--- config.mk ---
export PLATFORM = asap7
export DESIGN_NAME = scene_bus_responder
export DESIGN_NICKNAME = d
export VERILOG_FILES = /design/src/rtl/scene_bus_responder.sv
export SDC_FILE = /design/constraint.sdc
export NUM_CORES = 1
export LEC_CHECK = 0
export BUFFER_PORTS_ARGS = -buffer_cell BUFx2_ASAP7_75t_R
export CAP_MARGIN = 10
export CORE_ASPECT_RATIO = 1.5
export CORE_MARGIN = 2
export CORE_UTILIZATION = 45
export CORNER = BC
export CTS_BUF_LIST = BUFx8_ASAP7_75t_R
export DETAILED_ROUTE_END_ITERATION = 10
export PLACE_DENSITY = 0.74
export SYNTH_ARGS = -nofsm -noshare
export SYNTH_HDL_FRONTEND = slang
export SYNTH_SLANG_ARGS = --single-unit
--- constraint.sdc ---
# times in ps, capacitances in fF
create_clock -name clk -period 250 [get_ports clk]
set_input_delay 0 -clock clk [delete_from_list [all_inputs] [get_ports clk]]
set_output_delay 0 -clock clk [all_outputs]
set_load 3 [all_outputs]
--- src/rtl/scene_bus_responder.sv ---
// Memory-side responder for the byte-multiplexed renderer bus: scene RAM reads
// and framebuffer writes assembled into 24-bit pixels on a one-cycle valid stream.
module scene_bus_responder #(
  parameter int unsigned SCENE_AW = 6
) (
  input  logic                clk,
  input  logic                rst_n,
  input  logic                req_i,
  input  logic [7:0]          a_i,
  input  logic [7:0]          b_i,
  output logic [7:0]          rd_data_o,
  input  logic                ld_we_i,
  input  logic [SCENE_AW-1:0] ld_addr_i,
  input  logic [7:0]          ld_data_i,
  output logic                px_valid_o,
  output logic [23:0]         px_data_o,
  output logic [22:0]         px_addr_o,
  output logic [15:0]         px_count_o,
  output logic                err_o
);

  localparam int unsigned DEPTH = 1 << SCENE_AW;

  typedef enum logic [1:0] {
    IDLE    = 2'd0,
    ADDR_HI = 2'd1,
    DATA    = 2'd2
  } state_e;

  state_e      state_q, state_d;
  logic [7:0]  addr_lo_q, addr_lo_d;
  logic [7:0]  addr_mid_q, addr_mid_d;
  logic [23:0] waddr_q, waddr_d;
  logic [7:0]  rd_data_q, rd_data_d;
  logic        err_q, err_d;
  logic [1:0]  k_q, k_d;
  logic [22:0] exp_q, exp_d;
  logic [22:0] base_q, base_d;
  logic [23:0] acc_q, acc_d;
  logic        px_valid_q, px_valid_d;
  logic [23:0] px_data_q, px_data_d;
  logic [22:0] px_addr_q, px_addr_d;
  logic [15:0] px_count_q, px_count_d;

  logic [7:0]  scene_mem [DEPTH];
  logic [23:0] addr_s;
  logic        in_range_s;
  logic        byte_valid_s;

  assign addr_s     = {a_i, addr_mid_q, addr_lo_q};
  assign in_range_s = ~addr_s[23] && ((addr_s[22:0] >> SCENE_AW) == 23'd0);

  // Scene RAM load port; contents survive reset and loads are blocked during it.
  always_ff @(posedge clk) begin
    if (rst_n && ld_we_i) begin
      scene_mem[ld_addr_i] <= ld_data_i;
    end
  end

  // Bus FSM next state plus pixel assembler.
  always_comb begin
    state_d      = state_q;
    addr_lo_d    = addr_lo_q;
    addr_mid_d   = addr_mid_q;
    waddr_d      = waddr_q;
    rd_data_d    = rd_data_q;
    err_d        = err_q;
    k_d          = k_q;
    exp_d        = exp_q;
    base_d       = base_q;
    acc_d        = acc_q;
    px_valid_d   = 1'b0;
    px_data_d    = px_data_q;
    px_addr_d    = px_addr_q;
    px_count_d   = px_count_q;
    byte_valid_s = 1'b0;

    case (state_q)
      IDLE: begin
        if (req_i) begin
          addr_lo_d  = a_i;
          addr_mid_d = b_i;
          state_d    = ADDR_HI;
        end else begin
          state_d = IDLE;
        end
      end
      ADDR_HI: begin
        if (req_i) begin
          err_d      = 1'b1;
          addr_lo_d  = a_i;
          addr_mid_d = b_i;
          state_d    = ADDR_HI;
        end else begin
          case (b_i)
            8'h00: begin
              rd_data_d = in_range_s ? scene_mem[addr_s[SCENE_AW-1:0]] : 8'h00;
              if (addr_s[23]) begin
                err_d = 1'b1;
              end else begin
                err_d = err_q;
              end
              state_d = IDLE;
            end
            8'hFF: begin
              waddr_d = addr_s;
              state_d = DATA;
            end
            default: begin
              err_d   = 1'b1;
              state_d = IDLE;
            end
          endcase
        end
      end
      DATA: begin
        if (req_i) begin
          err_d      = 1'b1;
          addr_lo_d  = a_i;
          addr_mid_d = b_i;
          state_d    = ADDR_HI;
        end else begin
          state_d = IDLE;
          if (waddr_q[23]) begin
            byte_valid_s = 1'b1;
          end else begin
            err_d = 1'b1;
          end
        end
      end
      default: begin
        state_d = IDLE;
      end
    endcase

    // A byte off the expected address flags an error and starts a new pixel.
    if (byte_valid_s) begin
      if ((k_q == 2'd0) || (waddr_q[22:0] != exp_q)) begin
        if (k_q != 2'd0) begin
          err_d = 1'b1;
        end else begin
          err_d = err_d;
        end
        base_d     = waddr_q[22:0];
        acc_d[7:0] = a_i;
        exp_d      = waddr_q[22:0] + 23'd1;
        k_d        = 2'd1;
      end else if (k_q == 2'd1) begin
        acc_d[15:8] = a_i;
        exp_d       = exp_q + 23'd1;
        k_d         = 2'd2;
      end else begin
        acc_d[23:16] = a_i;
        exp_d        = exp_q + 23'd1;
        k_d          = 2'd0;
        px_valid_d   = 1'b1;
        px_data_d    = {a_i, acc_q[15:0]};
        px_addr_d    = base_q;
        px_count_d   = px_count_q + 16'd1;
      end
    end else begin
      k_d = k_q;
    end
  end

  // State and output registers with synchronous active-low reset.
  always_ff @(posedge clk) begin
    if (!rst_n) begin
      state_q    <= IDLE;
      addr_lo_q  <= 8'h00;
      addr_mid_q <= 8'h00;
      waddr_q    <= 24'h000000;
      rd_data_q  <= 8'h00;
      err_q      <= 1'b0;
      k_q        <= 2'd0;
      exp_q      <= 23'd0;
      base_q     <= 23'd0;
      acc_q      <= 24'h000000;
      px_valid_q <= 1'b0;
      px_data_q  <= 24'h000000;
      px_addr_q  <= 23'd0;
      px_count_q <= 16'd0;
    end else begin
      state_q    <= state_d;
      addr_lo_q  <= addr_lo_d;
      addr_mid_q <= addr_mid_d;
      waddr_q    <= waddr_d;
      rd_data_q  <= rd_data_d;
      err_q      <= err_d;
      k_q        <= k_d;
      exp_q      <= exp_d;
      base_q     <= base_d;
      acc_q      <= acc_d;
      px_valid_q <= px_valid_d;
      px_data_q  <= px_data_d;
      px_addr_q  <= px_addr_d;
      px_count_q <= px_count_d;
    end
  end

  assign rd_data_o  = rd_data_q;
  assign err_o      = err_q;
  assign px_valid_o = px_valid_q;
  assign px_data_o  = px_data_q;
  assign px_addr_o  = px_addr_q;
  assign px_count_o = px_count_q;

endmodule
==> results.txt, run 1 <==
- Status: complete, but fails checks
- The final reports fail on negative setup slack.
- WP data arrival: roughly 320 ps
- Main combinational cell family by area after synthesis: simple AND/OR/NAND/NOR gates
- 107 I/O pins were placed.
- Dividing the detail-routed via count by the number of cells gives ~7.5.
* IR drop worst, VDD: between 7 and 8 mV
- Net count after synthesis: around 3,600
- Die Height: roughly 43 um
- The core region is slightly above 1000 sq um.
- Of the total synthesized cell area, the portion taken by XOR and XNOR cells is 0.00772.
- The worst pin sits at a relative slew slack of 0.397.
* Total wirelength of the detailed-routed design: around 11,000 um
- Worst Path Max Fanout: 7
- The min-delay analysis places its worst path in the category in -> reg.
* Weighted congestion reported at the end of routability-driven placement: roughly 0.60
- For this configuration, the core starts out at a cell density of 0.454.
* Max Clk Rate: ~3.8 GHz
* Mean area per synthesized cell: ~0.13 sq um
- Input and output buffers added on the ports amount to about 110.
* Overall die area: 1300 sq um
- Across the routed clock network, the largest skew measured is roughly 6.1 ps.
* Antenna Nets Post-Route: 0
- Setup-violating endpoint count in the final report: 65
* Highest-delay cell along the critical path: DFFHQNx2_ASAP7_75t_R
* Buf+Inv Stages, Crit Path: 2
- For this design the ratio of total power to cell area is between 15,000 and 20,000 nW/um^2.
- Cell type group with the largest total delay on the critical path: simple AND/OR/NAND/NOR gates
- Proportion of synthesized chip area in sequential cells: 0.443
* Via Count: 32,300
- After detailed routing, the number of remaining DRC violations is 0.
* Tmin final: between 200 and 300 ps
- STA puts the critical path data required time at between 300 and 400 ps.
- Pin slew with the least headroom to its limit: approximately 190 ps
* Stage delay of the slowest cell on the critical path: 45 ps
- Layout-stage area growth over the synthesis result: 11.8%
* Number of detailed-route iterations in the first pass: 6
- The number of hold-slack violations in the final timing report came to 0.
- Of the total synthesized cell area, the portion taken by full adders, half adders and majority gates is 0.
- N_diodes: 0
- Total track usage: 0.0971
- Summing all multi-input logic gate instances after layout gives roughly 220 sq um.
- The H-tree was split into 3 levels.
- The clock drives about 700 sinks.
- Dividing the detail-routed wire length by the instance count gives 2.54 um.
- The worst setup path is captured at a flop.
* Ordered cell list for the critical path: XOR2x1 -> OR4x1 -> OR5x1 -> OR4x1 -> BUFx6f -> BUFx3 -> OR4x1 -> XNOR2x2 -> AND2x2
* Total CTS buffers: 76
- Insertion delay of the later-clocked pin in the worst-skew pair: 74 ps
- Global-route congestion overflow total: 0
* Leakage: around 0.35 uW
* Area of the mapped netlist: between 400 and 500 sq um
- In this run the clock root is driven by a BUFx8_ASAP7_75t_R.
- TritonCTS built the clock tree.
* Fin crit share: 1.05
- The first routing iteration left just under 800 violations.
* Synth Warn #: 1
- Fraction of layout instances using a drive strength above 1: 0.308
* Final Worst Setup Slack: -11.3 ps
- Entering global routing, the biggest net connects between 100 and 150 pins.
* Post-DP HPWL: 7230 um
- Chip width: about 30 um
* Fraction of synthesis flops using an asynchronous set or reset pin: 0
- The via count of the first global-routing pass is between 20,000 and 30,000.
- RSZ-0062 raised after global routing: yes
- The layout has between 4,000 and 5,000 filler cells.
* Post-synthesis cell count: ~3,600
- Post-route core utilization: 0.508
* Post-CTS clock slew at the launch and capture registers of the worst setup and hold paths: 12 ps
- Area fraction in and, or, nand and nor cells after synthesis: 0.243
* Area fraction in compound gates after synthesis: 0.226
- The netlist uses 34 different library cells.
- The worst setup path is of the reg -> reg kind.
- The most numerous cell type found on the critical path is OR4x1_ASAP7_75t_R.
* MaxCap Viol Count: 0
* Main flop type after synthesis: DFFHQNx1_ASAP7_75t_R
* Final layout net count: about 3,900
* Flop and latch count out of synthesis: between 600 and 700
- STA classifies the critical path startpoint as a flop.
- The max-slew violation total from the final report is 0.
* Area of all sequential standard cells: between 200 and 250 sq um
* Clock tree buffer depth: 3
- Row generation in the floorplan step produced 144 rows.
- First-pass GRT wire length: between 15,000 and 20,000 um
- Total negative slack: -339 ps
[state kept, by name (all words and copies together) (netlist names), 16 cells and up, named ones only]
name        flops
px_addr_o      23
base_q         23
scene_mem     512
px_count_o     16
waddr_q        24
px_data_o      24
acc_q          16
exp_q          23
[per-stage QoR]
stage	instances	hold WS, ps	total power [uW]	instance area [sq um]	worst slack (ps)
after CTS	4251	0.210	10200	505	-9.33
after floorplan	3613	10.7	6600	459	-19.3
after detailed placement	3979	25.0	6820	475	-12.9
final	4281	7.67	10200	513	-11.3
after global routing	4281	1.35	10400	513	-14.6
after global placement	3979	24.8	6810	475	-13.5
[final cells by class]
class                      instances  area share
sequential                       697       0.397
timing repair buffer             464      0.0850
inverter                         337      0.0289
clock inverter                    37     0.00498
multi-input combinational       2285       0.430
tap                              361      0.0205
clock buffer                     100      0.0341
[report_power, final]
part           internal (uW)  switching, uW
Clock                   1850           1550
Combinational            895            694
Sequential              4870            327
[cells in the mapped netlist (all sizes together) (7+ instances only)]
| cell | number | share of area |
|---|---|---|
| AND2 | 49 | 0.0093 |
| AND3 | 55 | 0.010 |
| AND4 | 17 | 0.0038 |
| AO21 | 461 | 0.088 |
| AO32 | 8 | 0.0020 |
| AO33 | 14 | 0.0045 |
| AOI21 | 7 | 0.0018 |
| BUF | 294 | 0.048 |
| DFFHQN | 697 | 0.44 |
| INV | 337 | 0.032 |
| NAND2 | 502 | 0.096 |
| NOR2 | 447 | 0.085 |
| OA21 | 124 | 0.028 |
| OA211 | 352 | 0.090 |
| OA22 | 7 | 0.0022 |
| OAI21 | 22 | 0.0056 |
| OR2 | 31 | 0.0059 |
| OR3 | 68 | 0.013 |
| OR4 | 66 | 0.015 |
| OR5 | 12 | 0.0031 |
| XNOR2 | 11 | 0.0038 |
| XOR2 | 11 | 0.0039 |
[what timing repair did]
item,CTS,global route
hold endpoints to repair,441,2
endpoints found under the setup margin,59,94
setup buffers,4,22
pin swaps,3,5
hold buffers,127,1
resized for setup,13,79
cloned,4,7
[worst paths after layout]
check | startpoint | to | slack, ps | cells after the start
worst min-delay path | ld_addr_i[4] | scene_mem[14][6]$_DFFE_PP_ | 8 | 6
worst min register to register | px_count_o[12]$_SDFFE_PN0P_ | px_count_o[12]$_SDFFE_PN0P_ | 43 | 1
worst max-delay path | waddr_q[5]$_SDFFE_PN0P_ | px_count_o[5]$_SDFFE_PN0P_ | -11 | 9
worst max register to register | waddr_q[5]$_SDFFE_PN0P_ | px_count_o[5]$_SDFFE_PN0P_ | -11 | 9
[metal layers]
layer  part of all wire  wire (um)  vias to the layer above  GRT usage
M2                 0.34       3720                    17800      0.206
M7               0.0015         16                        -    0.00127
M6                    0          0                        2          0
M5                0.030        322                        2     0.0240
M4                0.091        986                      198     0.0165
M1                    -          -                    12500          -
M3                 0.54       5830                     1750      0.219
[cells by family after synthesis]
logic type,after synthesis
XOR/XNOR,22
AND/OR/NAND/NOR,1254
AO/OA/AOI/OAI,1009
buffers and inverters,631
flip-flops,697
[worst reg2reg max path, delay by kind of cell (launching register included)]
| family | cells | stage delay, ps |
|---|---|---|
| simple gates | 5 | 127 |
| flops | 1 | 45 |
| xor+xnor | 2 | 45 |
| buf+inv | 2 | 36 |
[cell usage in the layout, fill, tap and decap left out, types with 8 or more instances in the layout]
master,n
AND2x2_ASAP7_75t_R,49
AND3x1_ASAP7_75t_R,55
AND4x1_ASAP7_75t_R,17
AO21x1_ASAP7_75t_R,461
AO32x1_ASAP7_75t_R,8
AO33x2_ASAP7_75t_R,14
BUFx12f_ASAP7_75t_R,20
BUFx2_ASAP7_75t_R,235
BUFx3_ASAP7_75t_R,153
BUFx4f_ASAP7_75t_R,10
BUFx6f_ASAP7_75t_R,45
BUFx8_ASAP7_75t_R,100
DFFHQNx1_ASAP7_75t_R,695
INVx1_ASAP7_75t_R,361
NAND2x1_ASAP7_75t_R,472
NAND2x2_ASAP7_75t_R,30
NOR2x1_ASAP7_75t_R,446
OA211x2_ASAP7_75t_R,352
OA21x2_ASAP7_75t_R,124
OAI21x1_ASAP7_75t_R,22
OR2x2_ASAP7_75t_R,31
OR3x1_ASAP7_75t_R,68
OR4x1_ASAP7_75t_R,66
OR5x1_ASAP7_75t_R,12
XNOR2x2_ASAP7_75t_R,11
XOR2x2_ASAP7_75t_R,10
Note: power is estimated with default switching activity, not from simulation.
==> run 2, diff against run 1 <==
- CELL_PAD_IN_SITES_DETAIL_PLACEMENT: default -> 0
- CELL_PAD_IN_SITES_GLOBAL_PLACEMENT: default -> 1
- PLACE_DENSITY: 0.74 -> 0.87
==> run 2 against run 1 <==
  * The flow still finishes with violations (negative setup slack)
  * Clock skew shrank 0.23 ps
  * Final area about the same
  * Sequential power hardly changed
  * Core utilization about the same
  * Power shrank 0.57%
  * Count of clock-buffer cells in the layout shrank 5
  * Via count up 0.13%
  * Maximum frequency rose by 0.64%
  * Sequential share of layout area about the same
  * Clock power shrank 3%
  * Register-to-register slack improved by 2 ps
  * Largest cell class unchanged
  * Largest power group unchanged
==> results.txt, run 2 (same netlist as run 1, synthesis figures left out) <==
- The flow ran to the end, but the final reports show violations.
- Violations in the final reports: negative setup slack
* Maximum number of pins on one net before global-route repair: 109 (-15%)
- Worst reg2reg endpoint: base_q[4]$_SDFFE_PN0P_
- Fin Hold WS: 9.20 ps (+1.53 ps)
- The number of diodes was 0 (unchanged).
* Setup-violating endpoint count in the final report: 93 (+43%)
* Clock tree buffer depth: 3 (unchanged)
- Insertion delay of the later-clocked pin in the worst-skew pair: 72 ps (-2 ps)
* WP data arrival: 327 ps (+3 ps)
- I/O pin count: 107 (unchanged)
* RSZ-0062 raised after global routing: yes
- Seq pwr share: 0.513 (+0.003)
- Fin crit share: 1.04 (-0.00669)
* Fraction of power consumed by the clock network: 0.325 (-0.009)
- Total clock sinks: 697 (unchanged)
- The M2 layer wirelength in the final routing was 3830 um (+3.0%).
- The starting utilization of the core area was 0.454 (unchanged).
- Overall die area: 1300 sq um (unchanged)
- Internal power summed over all cells: 7550 uW (-0.78%)
* Startpoint class of the critical path: flop
- The number of standard cells in the layout, taps in and fillers out is 4,291 (+0.23%).
- The total design power is 10,100 uW (-0.57%).
- The number of violations reported at the end of detailed-routing iteration 0 came to 727 (-7.9%).
- Num rows: 144 (unchanged)
- The total wire length after detailed routing came to 11,100 um (+2.0%).
- First-pass GRT wire length: 16,100 um (+0.26%)
- In this run the most critical hold path is launched from req_i.
- Core Region: 1010 sq um (unchanged)
- The post-detailed-route via-to-cell ratio is 7.54 (-0.11%).
* Placed inst area: 473 sq um (-0.29%)
- The detailed-route wire length per cell came to 2.58 um (+1.8%).
* Instance count along the most critical hold path: 6 (unchanged)
- CTS tree: done
- Number of detailed-route iterations in the first pass: 4 (-2)
* Worst slack after detailed placement: -13.7 ps (-0.766 ps)
- Relative slew slack: 0.364 (-0.0338)
- The number of nets still failing antenna checks after routing is 0 (unchanged).
* Fraction of power spent switching nets: 0.254 (+0.00152)
- The fraction of layout instances using a drive strength above 1 is 0.303 (-0.00511).
- Max Clk Rate: 3.85 GHz (+0.64%)
- Weighted congestion reported at the end of routability-driven placement: 0.607 (+1.0%)
- Layout-stage area growth over the synthesis result: 11.7% (about the same)
- Layout Skew: 5.91 ps (-0.234 ps)
- R2R depth: 9 (unchanged)
- The number of hold-slack violations in the final timing report is 0 (unchanged).
- Type of the setup path with the least slack: reg -> reg
- The time the final worst path needs with I/O delays and setup is 260 ps (-1.67 ps).
- Via Count: 32,300 (+0.13%)
- The wire length on M3 came to 5870 um (+0.75%).
- The maximum fanout along the worst path was 24 (+17).
- The clock transition at the registers of the reported paths came to 13 ps (about the same).
- P_sw: 2570 uW (about the same)
- The final design area excluding fillers was 512 sq um (about the same).
- IR drop worst, VDD: 7.01 mV (-8.6%)
- Die Height: 43.1 um (unchanged)
- Launch point of the worst reg-to-reg path: exp_q[20]$_SDFFE_PN0P_
- H-tree level count: 3 (unchanged)
* Total track usage: 0.0981 (+0.000961)
- Crit end category: flop
- The max-slew violation total from the final report came to 0 (unchanged).
- Leakage: 0.344 uW (-0.51%)
* Max reg flops: 512 (unchanged)
- Signal routing reaches up to M7.
- Global-route congestion overflow total: 0 (unchanged)
- The worst reg-to-reg setup slack was -10 ps (+2 ps).
- Inst Count DP: 3,961 (-0.45%)
- The combinational fraction of design power is 0.162 (+0.006).
- Sink of the worst hold path: k_q[1]$_SDFFE_PN0P_
- Final Worst Setup Slack: -9.62 ps (+1.67 ps)
- MaxCap Viol Count: 0 (unchanged)
- In this run the clock root is driven by a BUFx8_ASAP7_75t_R.
* Via count of the first global-routing pass: 28,300 (-0.49%)
- The number of filler instances in the final layout is 4,966 (+3.5%).
* Chip width: 30.1 um (unchanged)
- The quantity of I/O buffers inserted on ports came to 106 (unchanged).
- Largest register by flop count: scene_mem
- Commonest cells after routing, fill and taps aside: DFFHQNx1_ASAP7_75t_R, NAND2x1_ASAP7_75t_R, AO21x1_ASAP7_75t_R
* Final layout net count: 3,908 (+0.33%)
* Worst hold path class: in -> reg
* Required time reported for the critical path endpoint: 317 ps (+5 ps)
- Routed length on M4: 1000 um (+1.7%)
- Power per unit of standard cell area: 19,800 nW/um^2 (-0.50%)
* Most common cell after layout, fill and taps aside: DFFHQNx1_ASAP7_75t_R
* Post-DP HPWL: 7260 um (+0.43%)
* Total CTS buffers: 76 (unchanged)
- Pin slew with the least headroom to its limit: 204 ps (+10.8 ps)
- Post-route DRC violation count: 0 (unchanged)
-- run 2: cell count changes in the layout (fill, tap and decap cells not counted), sizes merged --
| cell | before | now |
|---|---|---|
| BUF | 564 | 570 |
| CKINVDC | 2 | 0 |
| INV | 372 | 377 |
| NOR2 | 447 | 448 |
-- run 2: what timing repair did --
action / in CTS / in global routing
setup endpoints to repair: 67 / 102
setup buffers: 7 / 39
cloned: 5 / 17
hold buffers: 128 / 0
hold endpoints to repair: 446 / 0
resized for setup: 15 / 62
pin swaps: 11 / 49
-- run 2: power by group through the flow --
stage / registers [uW] / logic (uW) / clock network, uW
finish: 5190 / 1640 / 3300
global route: 5210 / 1700 / 3430
CTS: 5190 / 1560 / 3300
detailed placement: 5320 / 1500 / 0
global placement: 5320 / 1490 / 0
floorplan: 5290 / 1310 / 0
-- run 2: how the worst max path moves through the flow --
stage,cells after the start,from,to,slack [ps]
floorplan,10,waddr_q[5]$_SDFFE_PN0P_,acc_q[14]$_SDFFE_PN0P_,-19
global placement,9,waddr_q[5]$_SDFFE_PN0P_,px_count_o[15]$_SDFFE_PN0P_,-15
detailed placement,9,waddr_q[5]$_SDFFE_PN0P_,px_count_o[15]$_SDFFE_PN0P_,-14
CTS,8,waddr_q[5]$_SDFFE_PN0P_,px_count_o[5]$_SDFFE_PN0P_,-9
global route,9,waddr_q[5]$_SDFFE_PN0P_,px_count_o[14]$_SDFFE_PN0P_,-14
finish,9,exp_q[20]$_SDFFE_PN0P_,base_q[4]$_SDFFE_PN0P_,-10
-- run 2: through the flow --
| step | setup TNS, ps | utilization |
|---|---|---|
| 4_1_cts | -435 | 0.498 |
| 5_1_grt | -824 | 0.507 |
| 3_3_place_gp | -567 | 0.469 |
| 2_1_floorplan | -427 | - |
| 3_5_place_dp | -586 | 0.469 |
| 6_report | -322 | 0.507 |
-- run 2: worst max-delay path: stages (launching register included) --
cell                  delay [ps]
DFFHQNx1_ASAP7_75t_R          43
XOR2x2_ASAP7_75t_R            22
OR4x1_ASAP7_75t_R             25
OR5x1_ASAP7_75t_R             26
OR4x2_ASAP7_75t_R             35
BUFx3_ASAP7_75t_R             17
OAI21x1_ASAP7_75t_R           20
BUFx6f_ASAP7_75t_R            26
NAND2x1_ASAP7_75t_R            8
OA211x2_ASAP7_75t_R           26
-- run 2: metal layers --
layer | vias to the layer above | global-route usage
M1 | 12600 | -
M2 | 17800 | 0.206
M3 | 1796 | 0.219
M4 | 203 | 0.0196
M5 | 6 | 0.0261
M6 | 6 | 0.000239
M7 | - | 0.00200
-- run 2: layout make-up --
| cell class | instances | area [sq um] | area share |
|---|---|---|---|
| repair buffers | 475 | 45.5 | 0.0888 |
| clock buffers | 95 | 16.6 | 0.0324 |
| repair inverters | 1 | 0.0875 | 0.000171 |
| multi-input cells | 2286 | 219 | 0.428 |
| clock inverters | 39 | 2.11 | 0.00413 |
| flip-flops and latches | 697 | 203 | 0.397 |
| inverters | 337 | 14.9 | 0.0291 |
| well taps | 361 | 10.5 | 0.0206 |
==> run 3, diff against run 2 <==
- GPL_TIMING_DRIVEN: default -> 0
- SETUP_SLACK_MARGIN: default -> 50.0
==> run 3 against run 2 <==
  * The flow still finishes with violations (negative setup slack)
  * First-iteration DRC count is 8.4% higher
  * Setup slack lost 28 ps
  * Critical endpoint is now acc_q[9]$_SDFFE_PN0P_
  * Core utilization grew 1.7 points
  * Critical path type unchanged
  * Highest routed layer unchanged
  * Clock power about the same
==> results.txt, run 3 (same netlist as run 1, synthesis figures left out) <==
- The flow ran to the end, but the final reports show violations.
- Violations in the final reports: negative setup slack
* Fin Hold WS: 6.72 ps (-2.47 ps)
* Layout Skew: 6.86 ps (+0.956 ps)
- Via Count: 36,000 (+11%)
- The residual DRC count was 0 (unchanged).
- Launch point of the worst reg-to-reg path: waddr_q[1]$_SDFFE_PN0P_
- Tmin final: 287 ps (+27.8 ps)
- Maximum number of pins on one net before global-route repair: 13 (-88%)
* Vias per std cell: 8.13 (+7.9%)
- The clock sink total came to 697 (unchanged).
- The number of flip-flops under the largest register name came to 512 (unchanged).
- Power per unit of standard cell area: 19,500 nW/um^2 (-1.5%)
- The number of diodes is 0 (unchanged).
- The number of nets still failing antenna checks after routing is 0 (unchanged).
- Core Region: 1010 sq um (unchanged)
- Worst reg-to-reg setup slack: -37 ps (-28 ps)
- The net total in the final layout was 4,050 (+3.6%).
- The maximum fanout along the worst path is 5 (-79%).
* IR drop worst, VDD: 7.19 mV (+2.5%)
- Multi-input gate area: 219 sq um (about the same)
* Chip width: 30.1 um (unchanged)
- Post-DR wirelength/cell: 3.45 um (+33%)
- In this run the worst hold path is classified as in -> reg.
* Setup-violating endpoint count in the final report: 116 (+25%)
* Instance count along the most critical hold path: 5 (-1)
- The number of violations reported at the end of detailed-routing iteration 0 is 788 (+8.4%).
- The worst setup path is of the reg -> reg kind.
* Min-delay src: ld_data_i[7]
- Overall die area: 1300 sq um (unchanged)
* Final Hold Violating Endpoints: 0 (unchanged)
- Relative slew slack: 0.731 (+0.367)
- The number of filler instances in the final layout came to 5,124 (+3.2%).
- Worst reg2reg endpoint: acc_q[9]$_SDFFE_PN0P_
- The upper clock frequency limit came to 3.48 GHz (-9.7%).
* Layout Cell Area excl Fill: 529 sq um (+3.3%)
- I/O pin count: 107 (unchanged)
- Num rows: 144 (unchanged)
- Insertion delay of the later-clocked pin in the worst-skew pair: 75 ps (+3 ps)
* MaxCap Viol Count: 0 (unchanged)
* Required time reported for the critical path endpoint: 312 ps (-5 ps)
* Leakage: 0.366 uW (+6.4%)
- The arrival time at the worst endpoint is 349 ps (+23 ps).
* Area of all sequential standard cells: 203 sq um (about the same)
- The number of H-tree levels is 3 (unchanged).
- The total track usage was 0.135 (+0.0371).
- STA classifies the critical path endpoint as a flop.
* Post-DP HPWL: 10,500 um (+44%)
- RSZ-0062 raised after global routing: yes
- R2R depth: 10 (+1)
* Starting density of the core: 0.454 (unchanged)
* Total negative slack: -2990 ps (-2668 ps)
- The final RePlAce weighted congestion was 0.657 (+8.2%).
- Total wirelength of the detailed-routed design: 15,300 um (+38%)
* Fraction of layout instances using a drive strength above 1: 0.330 (+0.0271)
- Clock tree buffer depth: 3 (unchanged)
- Relative to the synthesized area, the layout overhead comes to 15.3%.
- The pre-CTS setup slack is -55.6 ps (-41.9 ps).
- The via count of the first global-routing pass came to 31,000 (+9.4%).
* Pin slew with the least headroom to its limit: 86.2 ps (-117 ps)
- The clock transition at the registers of the reported paths came to 12 ps (about the same).
* Fin crit share: 1.15 (+0.111)
- Largest register by flop count: scene_mem
* Startpoint class of the critical path: flop
- The first-pass detailed-route iteration total was 4 (unchanged).
- TritonCTS built the clock tree.
* First-pass GRT wire length: 20,700 um (+29%)
* Sink of the worst hold path: scene_mem[1][7]$_DFFE_PP_
- In the layout the commonest cells are DFFHQNx1_ASAP7_75t_R, NAND2x1_ASAP7_75t_R, AO21x1_ASAP7_75t_R.
- Clock tree root driver cell: BUFx8_ASAP7_75t_R
* Die Height: 43.1 um (unchanged)
- The max-slew violation total from the final report is 0 (unchanged).
- Placed inst area: 483 sq um (+1.9%)
- The setup slack of the critical path after layout was -37.4 ps (-27.8 ps).
- Most common cell after layout, fill and taps aside: DFFHQNx1_ASAP7_75t_R
- The total grt overflow came to 0 (unchanged).
* Total CTS buffers: 77 (+1.3%)
- Port-buffer cells: 95 (-10%)
[run 3: layer usage]
layer,track usage,wire length [um],vias to the layer above
M7,0.00531,78,-
M6,0.00182,40,14
M5,0.0629,1020,41
M4,0.0378,1900,500
M3,0.292,7730,2876
M2,0.259,4490,19700
M1,-,-,12800
[run 3: power by group]
part,switching [uW],internal [uW],total (uW)
clock network,1540,1730,3270
logic,842,982,1820
registers,339,4870,5210
[run 3: layout make-up]
class / instances / share of cell area
plain buffers: 294 / 0.0621
clock buffers: 94 / 0.0311
clock inverters: 34 / 0.00328
inverters: 337 / 0.0281
multi-input cells: 2285 / 0.415
flip-flops and latches: 697 / 0.384
well taps: 361 / 0.0199
repair buffers: 323 / 0.0564
repair inverters: 1 / 0.000165
[run 3: per-stage QoR]
| step | util | power, uW | instances |
|---|---|---|---|
| CTS | 0.517 | 10200 | 4391 |
| finish | 0.524 | 10300 | 4426 |
| global route | 0.524 | 10500 | 4426 |
| floorplan | - | 6660 | 3613 |
| global placement | 0.478 | 6950 | 4069 |
| detailed placement | 0.478 | 6960 | 4069 |
[run 3: worst max-delay path by stage]
stage                            startpoint                       to  slack, ps  cells after the start
global placement    waddr_q[1]$_SDFFE_PN0P_   acc_q[14]$_SDFFE_PN0P_        -57                     10
floorplan           waddr_q[5]$_SDFFE_PN0P_   acc_q[14]$_SDFFE_PN0P_        -19                     10
detailed placement  waddr_q[1]$_SDFFE_PN0P_   acc_q[14]$_SDFFE_PN0P_        -56                     10
CTS                 waddr_q[1]$_SDFFE_PN0P_   acc_q[12]$_SDFFE_PN0P_        -35                     10
global route        waddr_q[1]$_SDFFE_PN0P_  base_q[15]$_SDFFE_PN0P_        -39                     11
finish              waddr_q[1]$_SDFFE_PN0P_    acc_q[9]$_SDFFE_PN0P_        -37                     10
[run 3: critical path, cell delays in order (launching register included)]
cell,delay (ps)
DFFHQNx2_ASAP7_75t_R,51
XOR2x2_ASAP7_75t_R,24
OR4x1_ASAP7_75t_R,26
OR5x1_ASAP7_75t_R,27
OR4x1_ASAP7_75t_R,27
BUFx6f_ASAP7_75t_R,14
OR5x1_ASAP7_75t_R,42
BUFx6f_ASAP7_75t_R,21
BUFx6f_ASAP7_75t_R,14
NAND2x1_ASAP7_75t_R,7
OA211x2_ASAP7_75t_R,20
[run 3: timing repair]
item,4_1_cts,5_1_grt
gates resized for setup,129,60
pin swaps,49,43
endpoints found under the hold margin,576,0
endpoints found under the setup margin,130,137
gates cloned,16,8
setup buffers,60,27
hold buffers,118,0
